**src/rtl/mext_issue_ctrl.sv**
```systemverilog
// Issue sequencer for the multi-cycle multiplier/divider wrappers: launches one unit,
// stalls execute until it reports done (or the watchdog fires), then holds the result.
//
//   state | meaning
//   IDLE  | no M-op in flight; accepts a new M-op from execute
//   BUSY  | start issued, waiting for the selected unit's done
//   HOLD  | result captured, waiting for downstream advance
module mext_issue_ctrl #(
    parameter int XLEN           = 32,
    parameter int TIMEOUT_CYCLES = 64
) (
    input  logic            clk,
    input  logic            rst,
    input  logic            valid_ex,
    input  logic            flush_ex,
    input  logic            m_op,
    input  logic [2:0]      funct3,
    input  logic [XLEN-1:0] op_a,
    input  logic [XLEN-1:0] op_b,
    input  logic            advance,
    output logic            mul_start,
    output logic            div_start,
    output logic [XLEN-1:0] unit_a,
    output logic [XLEN-1:0] unit_b,
    output logic [2:0]      unit_funct3,
    output logic            unit_flush,
    input  logic            mul_done,
    input  logic [XLEN-1:0] mul_result,
    input  logic            div_done,
    input  logic [XLEN-1:0] div_result,
    output logic [XLEN-1:0] m_result,
    output logic            done_ex,
    output logic            stall_ex,
    output logic            timeout_err
);

    localparam int CW = (TIMEOUT_CYCLES > 1) ? $clog2(TIMEOUT_CYCLES) : 1;
    localparam logic [CW-1:0] CNT_LAST = CW'(TIMEOUT_CYCLES - 1);

    typedef enum logic [1:0] {
        ST_IDLE = 2'd0,
        ST_BUSY = 2'd1,
        ST_HOLD = 2'd2
    } state_t;

    state_t          state_q, state_d;
    logic [CW-1:0]   cnt_q, cnt_d;
    logic            sel_div_q, sel_div_d;
    logic            mul_start_q, mul_start_d;
    logic            div_start_q, div_start_d;
    logic [XLEN-1:0] unit_a_q, unit_a_d;
    logic [XLEN-1:0] unit_b_q, unit_b_d;
    logic [2:0]      unit_funct3_q, unit_funct3_d;
    logic [XLEN-1:0] m_result_q, m_result_d;
    logic            timeout_err_q, timeout_err_d;

    logic            accept;
    logic            sel_done;
    logic [XLEN-1:0] sel_result;

    assign accept     = valid_ex & m_op & ~flush_ex;
    // Only the launched unit is listened to; a stray done from the other is ignored.
    assign sel_done   = sel_div_q ? div_done : mul_done;
    assign sel_result = sel_div_q ? div_result : mul_result;

    always_comb begin
        state_d       = state_q;
        cnt_d         = cnt_q;
        sel_div_d     = sel_div_q;
        mul_start_d   = 1'b0;
        div_start_d   = 1'b0;
        unit_a_d      = unit_a_q;
        unit_b_d      = unit_b_q;
        unit_funct3_d = unit_funct3_q;
        m_result_d    = m_result_q;
        timeout_err_d = timeout_err_q;

        if (flush_ex) begin
            state_d = ST_IDLE;
            cnt_d   = '0;
        end else begin
            case (state_q)
                ST_IDLE: begin
                    if (accept) begin
                        unit_a_d      = op_a;
                        unit_b_d      = op_b;
                        unit_funct3_d = funct3;
                        sel_div_d     = funct3[2];
                        mul_start_d   = ~funct3[2];
                        div_start_d   = funct3[2];
                        cnt_d         = '0;
                        state_d       = ST_BUSY;
                    end
                end
                ST_BUSY: begin
                    // Done on the last watchdog cycle still counts as a normal completion.
                    if (sel_done) begin
                        m_result_d = sel_result;
                        state_d    = ST_HOLD;
                    end else if (cnt_q == CNT_LAST) begin
                        m_result_d    = '0;
                        timeout_err_d = 1'b1;
                        state_d       = ST_HOLD;
                    end else begin
                        cnt_d = cnt_q + CW'(1);
                    end
                end
                ST_HOLD: begin
                    if (advance) begin
                        state_d = ST_IDLE;
                    end
                end
                default: begin
                    state_d = ST_IDLE;
                end
            endcase
        end
    end

    always_ff @(posedge clk or posedge rst) begin
        if (rst) begin
            state_q       <= ST_IDLE;
            cnt_q         <= '0;
            sel_div_q     <= 1'b0;
            mul_start_q   <= 1'b0;
            div_start_q   <= 1'b0;
            unit_a_q      <= '0;
            unit_b_q      <= '0;
            unit_funct3_q <= '0;
            m_result_q    <= '0;
            timeout_err_q <= 1'b0;
        end else begin
            state_q       <= state_d;
            cnt_q         <= cnt_d;
            sel_div_q     <= sel_div_d;
            mul_start_q   <= mul_start_d;
            div_start_q   <= div_start_d;
            unit_a_q      <= unit_a_d;
            unit_b_q      <= unit_b_d;
            unit_funct3_q <= unit_funct3_d;
            m_result_q    <= m_result_d;
            timeout_err_q <= timeout_err_d;
        end
    end

    assign mul_start   = mul_start_q;
    assign div_start   = div_start_q;
    assign unit_a      = unit_a_q;
    assign unit_b      = unit_b_q;
    assign unit_funct3 = unit_funct3_q;
    assign m_result    = m_result_q;
    assign timeout_err = timeout_err_q;
    assign unit_flush  = flush_ex;

    // Combinational so non-M instructions retire with no added latency.
    assign done_ex  = ~(valid_ex & m_op) | (state_q == ST_HOLD);
    assign stall_ex = valid_ex & m_op & ~done_ex;

endmodule
```
**config.mk**
```make
export PLATFORM = asap7
export DESIGN_NAME = mext_issue_ctrl
export DESIGN_NICKNAME = d
export VERILOG_FILES = /design/src/rtl/mext_issue_ctrl.sv
export SDC_FILE = /design/constraint.sdc
export NUM_CORES = 1
export LEC_CHECK = 0
export ABC_AREA = 1
export BUFFER_PORTS_ARGS = -buffer_cell BUFx2_ASAP7_75t_R
export CORE_MARGIN = 1
export CORE_UTILIZATION = 54
export CORNER = WC
export DETAILED_ROUTE_END_ITERATION = 8
export PLACE_DENSITY = 0.88
export SYNTH_ARGS = -nofsm -noshare
export SYNTH_HDL_FRONTEND = slang
export SYNTH_SLANG_ARGS = --single-unit
```
**constraint.sdc**
```tcl
# times in ps, capacitances in fF
create_clock -name clk -period 930 [get_ports clk]
set_input_delay 0 -clock clk [delete_from_list [all_inputs] [get_ports clk]]
set_output_delay 0 -clock clk [all_outputs]
set_load 0.5 [all_outputs]
```
==> run summary, run 1 <==
The logic depth of the worst register-to-register path came out at 7. The fraction of final layout cells sized beyond drive strength 1 is 0.564. The smallest setup slack after layout came out at 338 ps. Across every metal layer, demand over resource in global routing totals 0.144. The capture endpoint of the worst hold path is cnt_q[3].

The number of clock sinks is 110. The clock latency on the worst-skew pair came out at 102 ps. The width of the die is 14.0 um. The final clock skew is 9.75 ps. The worst hold path passes through 5 cells. The combinational cell fraction of total power is 0.464.

The synthesized area per cell came out at 0.142 um^2. In the final layout, the multi-input gates occupy 28.4 um^2. The minimum clock period after layout came out at 592 ps. The detailed router placed 8632 vias in this run. At the worst endpoint, the required time is 1002 ps. The number of distinct library cell variants in the gate-level netlist after synthesis is 22. The startpoint of the lowest-slack register-to-register path is sel_div_q. The count of synthesis-stage warnings from yosys is 1. Adding up every negative setup slack in the final design gives 0 ps. The share of synthesized area in the top cell type comes to 0.535. The number of standard cells after synthesis came out at 548. The critical path arrival is 664 ps. The worst hold path startpoint is flush_ex. The number of nets in the finished design is 1391. Wires add up to 2970 um. The max-capacitance violation count is 0. Counting instances in the post-synthesis netlist gives the leading cell types as INVx1_ASAP7_75t_R (118), DFFASRHQNx1_ASAP7_75t_R (110), AO21x1_ASAP7_75t_R (103). Internal power comes to 261 uW. The length of the first detailed-routing pass in iterations came out at 4. The diode insertion count for antenna repair is 0. The sequential fraction of design power came out at 0.385. The share of synthesized flip-flops with an asynchronous set or reset is 1.00. The die area is 196 um^2. The number of global-route vias before repair is 6900. The share of the cycle needed by the critical path after routing is 0.636.

The area added between synthesis and finish came out at 65.9%. The maximum number of buffers from clock root to sink came out at 2. TritonCTS built the clock tree. The sequential cell area came out at 41.7 um^2.

The analysis attributes to net switching a power of 133 uW. The mapped cell area is 77.9 um^2. The headroom to the max-slew limit is 0.236. The type of origin of the critical path is a flip-flop. The endpoint identified for the worst register-to-register timing path is m_result[28]. The clock transition at the registers of the reported paths came out at 51 ps. The estimated wirelength of the detail-placed design is 1320 um. The main flop type after synthesis is DFFASRHQNx1_ASAP7_75t_R. The post-synthesis sequential element count is 110. The floorplan has 44 rows. Setup violations remaining at the end of the flow were counted as 0. The number of design rule violations left after detail routing is 0. The number of I/O port buffers came out at 243. The boundary pin count came out at 244.

The wire length of the first global-routing pass came out at 3560 um. Derived from the worst setup path, the maximum achievable clock frequency is 1.69 GHz. STA classifies the critical path endpoint as a flip-flop.

The flow ran to the end, and the final reports show no timing, DRC or antenna violations. The maximum level of the CTS H-tree is 3. The register-to-register path setup slack came out at 338 ps.

The post-CTS resize count is 0. The switching part of the total came out at 0.337. The worst slack at placement is 400 ps. The tree is rooted in a BUFx4_ASAP7_75t_R.

The number of vias per cell after detailed routing is 6.42. The class of the tightest hold or removal check is input pin to flip-flop. The cell taking the most area after synthesis is DFFASRHQNx1_ASAP7_75t_R. For this configuration, the core starts out at a cell density of 0.549.

The final max-slew violation count came out at 0. The clock buffer count from CTS came out at 9. The number of endpoints with negative hold slack in the final report came out at 0.

The maximum fanout along the worst path is 32. The most used standard cell by instance count after synthesis is INVx1_ASAP7_75t_R. The average wire per standard cell came out at 2.21 um. The chip height came out at 14.0 um. The count of nets left with antenna violations once routing finished came out at 0. In the post-synthesis netlist, the biggest area contributors are DFFASRHQNx1_ASAP7_75t_R (54%), AO21x1_ASAP7_75t_R (12%), NOR2x1_ASAP7_75t_R (7.9%). The global route total overflow is 0. The slew at the pin with the worst max-slew slack came out at 245 ps.

Setup repair after global routing left no endpoint under its margin. The detailed router's first-iteration violation count came out at 323. The peak ir drop on the vdd network is 1.23 mV. The power density over the cells came out at 3060 nW/um^2. Summed over all cells, the static leakage comes to 1.29 uW.

The end-of-flow core utilization is 0.912. Entering global routing, the biggest net connects 79 pins. The total core area is 142 um^2. The filler cell count came out at 402.

The sequential fraction of the synthesis area is 0.535. The critical path is of the flip-flop to flip-flop type. The part of the total power dissipated in the clock network is 0.151. Routability-driven placement finished with a final weighted congestion of 0.579.
per-stage QoR:
step	power [uW]	instances	instance area, um^2	hold slack [ps]
floorplan	227	657	82.7	-7.05
global placement	274	965	101	23.4
detailed placement	276	965	101	23.7
CTS	353	1179	117	-71.8
global route	405	1344	129	-1.85
finish	395	1344	129	1.16
worst max path at each step:
stage | start | endpoint | cells after the start
6_report | sel_div_q | m_result[28] | 7
5_1_grt | sel_div_q | m_result[28] | 7
4_1_cts | sel_div_q | cnt_q[5] | 8
3_5_place_dp | sel_div_q | cnt_q[3] | 8
3_3_place_gp | sel_div_q | cnt_q[1] | 8
2_1_floorplan | rst | cnt_q[0] | 1
cells in the final DEF, fill, tap and decap left out, types with 3 or more instances in the layout:
master	Yosys	final
OAI21x1_ASAP7_75t_R	9	9
AO22x2_ASAP7_75t_R	29	29
AO21x1_ASAP7_75t_R	103	103
BUFx4_ASAP7_75t_R	0	9
AND3x1_ASAP7_75t_R	5	5
AO22x1_ASAP7_75t_R	3	3
BUFx2_ASAP7_75t_R	15	612
NAND2x1_ASAP7_75t_R	15	15
NAND3x1_ASAP7_75t_R	3	3
DFFASRHQNx1_ASAP7_75t_R	110	110
AND2x2_ASAP7_75t_R	35	35
AOI21x1_ASAP7_75t_R	3	3
NAND2x2_ASAP7_75t_R	9	9
INVx4_ASAP7_75t_R	0	3
NOR2x1_ASAP7_75t_R	70	70
INVx1_ASAP7_75t_R	118	116
TIEHIx1_ASAP7_75t_R	1	110
critical path, stage by stage (launching register included):
cell                     delay (ps)
DFFASRHQNx1_ASAP7_75t_R         147
BUFx2_ASAP7_75t_R                94
NAND2x2_ASAP7_75t_R              41
OAI21x1_ASAP7_75t_R              35
OAI21x1_ASAP7_75t_R              36
BUFx2_ASAP7_75t_R               100
AO22x1_ASAP7_75t_R               62
BUFx2_ASAP7_75t_R                31
power by group through the flow:
stage | sequential [uW] | combinational [uW] | clock, uW
CTS | 149 | 147 | 57.0
global route | 153 | 190 | 61.8
global placement | 151 | 123 | 0
finish | 152 | 183 | 59.6
floorplan | 150 | 77.2 | 0
detailed placement | 152 | 124 | 0
cell families after synthesis:
kind of cell,share of synthesized area
compound gates,0.194
buf+inv,0.0994
flops,0.535
other cells,0.000561
simple gates,0.170
per-layer routing:
metal  GRT usage  wire length, um
M2         0.308              761
M3         0.282             1500
M4        0.0712              568
M5        0.0463              130
M6       0.00165                4
M7      0.000588                4
timing repair:
action                    in CTS  in global routing
hold buffers                 199                165
setup buffers                  0                  0
hold endpoints to repair     173                135
cell type report:
type                            instances  area share
Timing Repair Buffer                  614       0.347
Sequential cell                       110       0.323
Multi-Input combinational cell        288       0.220
Inverter                              119      0.0408
Tie cell                              110      0.0372
Tap cell                               88      0.0199
Clock buffer                           11     0.00981
Clock inverter                          4     0.00293
flip-flops by register name (all words and copies together) (netlist names):
signal and cells:
state_q 2, timeout_err 1, m_result 32, sel_div_q 1, unit_a 32, div_start 1
mul_start 1, unit_funct3 2, unit_b 32, cnt_q 6
Note: power is estimated with default switching activity, not from simulation.
==> run 2, diff against run 1 <==
Settings changed: CORE_UTILIZATION 54 to 50, PLACE_DENSITY 0.88 to 0.83.
Clock period 930 ps to 570 ps, I/O delays scaled along.
==> run summary, run 2 (same netlist as run 1, synthesis figures left out) <==
TritonCTS created 9 clock buffers. The detailed router's first-iteration violation count came out at 228. The number of design rule violations left after detail routing came out at 0. The aggregate global-route resource usage came out at 0.131. The filler cell count came out at 460.

The routed layout has 8694 vias. The cell internal power dissipation came out at 425 uW. The area of placed instances came out at 102 um^2. The repair_antennas step left the layout with diodes totalling 0. The endpoint identified for the worst register-to-register timing path is unit_b[7]. The critical setup path kind is flip-flop to flip-flop.

The global route total overflow is 0. The number of clock sinks came out at 110. Timing analysis after detailed placement gives a worst setup slack of 105 ps. The worst setup path is captured at a flip-flop. The fmax came out at 1.93 GHz.

From synthesis to final layout, the design area changed by 69.5%. In this run, post-CTS hold repair placed 198 buffers. The net count of the finished layout is 1424. The final clock skew came out at 8.16 ps. The clock latency on the worst-skew pair came out at 99 ps. The post-CTS resize count is 0.

The class of the tightest hold or removal check is input pin to asynchronous set/reset pin. The count of buffers added on input and output ports is 243. The signal on the critical path passes through AND2x2 > AND3x1 > BUFx6f > NOR2x1 > AO21x1 > BUFx2. The most frequent standard cell in the layout excluding fill and tap cells is BUFx2_ASAP7_75t_R.

The critical path buffer and inverter count is 2. Setup repair after global routing left no endpoint under its margin. The startpoint of the lowest-slack register-to-register path is state_q[0].

In the layout the commonest cells are BUFx2_ASAP7_75t_R (642), INVx1_ASAP7_75t_R (116), DFFASRHQNx1_ASAP7_75t_R (110), TIEHIx1_ASAP7_75t_R (110), AO21x1_ASAP7_75t_R (103). The fraction of final layout cells sized beyond drive strength 1 is 0.575. The combinational cell fraction of total power came out at 0.469. The routability congestion estimate from global placement came out at 0.579.

The flow ran to the end, but the final reports show violations. The slew at the pin with the worst max-slew slack is 248 ps. The die area came out at 210 um^2.

The sequential fraction of design power came out at 0.387. The smallest setup slack after layout came out at 51.7 ps. Along the worst path, the maximum fanout reaches 41. The estimated wirelength of the detail-placed design is 1320 um. The maximum level of the CTS H-tree came out at 3. The launching element of the worst setup path is state_q[0]. On the critical path, the stage with the largest delay is an instance of DFFASRHQNx1_ASAP7_75t_R. TritonCTS built the clock tree. The boundary pin count came out at 244. Entering global routing, the biggest net connects 66 pins. The first detailed-routing pass took 4 iterations. The headroom to the max-slew limit came out at 0.226.

The net switching power is 216 uW. The leakage power figure is 1.34 uW. The maximum number of buffers from clock root to sink is 2. The peak ir drop on the vdd network is 1.95 mV. The number of global-route vias before repair is 6822. The power density over the cells is 4870 nW/um^2. The wire length of the first global-routing pass came out at 3500 um. Including well taps, the total number of placed cells is 971.

The wire length reported by the detailed router came out at 2900 um. The final reports fail on negative hold slack. The minimum clock period after layout came out at 518 ps. The count of nets left with antenna violations after detail routing came out at 0. Of the total power, the clock network draws 0.144. Across the run, the number of max-cap violations was 0. The summed area of non-filler cells in the final layout came out at 132 um^2. The data required time at the worst endpoint is 669 ps. The setup TNS came out at 0 ps. For this configuration, the core starts out at a cell density of 0.516. The total setup buffers inserted after CTS is 0. After detailed routing, the average wire length per cell comes to 2.10 um. After clock tree synthesis, the clock-pin slew on the worst setup and hold paths is 54 ps.

The clock root buffer is BUFx4_ASAP7_75t_R. The die is 14.5 um tall. The final max-slew violation count is 0.

The number of endpoints with negative hold slack in the final report came to 11. The worst hold slack came out at -4.49 ps. The total of endpoints with negative setup slack in the final report came out at 0. The overall power of the completed layout came out at 643 uW. The number of core rows is 45. The biggest cell delay along the critical path is 131 ps. The number of cells on the critical path is 6. The critical path arrival came out at 618 ps.

Of the total power, the share spent switching nets is 0.337. After the flow finishes, the layout carries non-filler instances totaling 1380. The most critical setup path has its endpoint at unit_b[7]. The number of vias per cell after detailed routing is 6.30. In this run the standard cell core region covers 151 um^2. The type of origin of the critical path is a flip-flop. The worst register-to-register path has a setup slack of 52 ps. The dominant delay contributor by cell family on the critical path is simple AND/OR/NAND/NOR gates. The logic depth of the worst register-to-register path came out at 6. The width of the die came out at 14.5 um. Dividing the final minimum period by the clock period gives 0.909.
run 2: how the worst min path moves through the flow:
| stage | depth (start not counted) | end | startpoint | slack [ps] |
|---|---|---|---|---|
| 5_1_grt | 5 | unit_a[16] | op_a[16] | -1 |
| 3_5_place_dp | 2 | mul_start | funct3[2] | 26 |
| 6_report | 4 | unit_b[18] | rst | -4 |
| 4_1_cts | 3 | state_q[1] | advance | -76 |
| 3_3_place_gp | 2 | mul_start | funct3[2] | 26 |
| 2_1_floorplan | 1 | mul_start | funct3[2] | -7 |
run 2: cell type report:
class	instances	area (um^2)	area share
tie	110	4.81	0.0364
clock buffer	10	0.991	0.00751
multi-input combinational	288	28.4	0.215
timing repair buffer	647	47.5	0.360
tap	90	2.62	0.0199
sequential	110	41.7	0.316
clock inverter	6	0.758	0.00574
inverter	119	5.28	0.0400
run 2: layer usage:
layer / GRT usage / vias to the layer above / wire length, um
M1: - / 3052 / -
M5: 0.0479 / 9 / 165
M4: 0.0626 / 172 / 492
M6: 0 / 6 / 4
M7: 0 / - / 5
M2: 0.276 / 4453 / 784
M3: 0.259 / 1002 / 1450
run 2: through the flow:
step / util / hold slack, ps
4_1_cts: 0.781 / -75.7
3_5_place_dp: 0.674 / 26.0
2_1_floorplan: - / -7.05
5_1_grt: 0.875 / -1.46
6_report: 0.875 / -4.49
3_3_place_gp: 0.674 / 25.9
run 2: power by group through the flow:
stage                     Sequential, uW  Clock [uW]  Combinational [uW]
after detailed placement             248           0                 202
final                                248        92.8                 302
after floorplan                      245           0                 126
after global placement               247           0                 200
after CTS                            244        89.7                 239
after global routing                 250        97.7                 314
run 2: worst min-delay path, cell delays in order:
cell and delay, ps:
BUFx2_ASAP7_75t_R 24, BUFx2_ASAP7_75t_R 27, BUFx2_ASAP7_75t_R 30, INVx4_ASAP7_75t_R 77
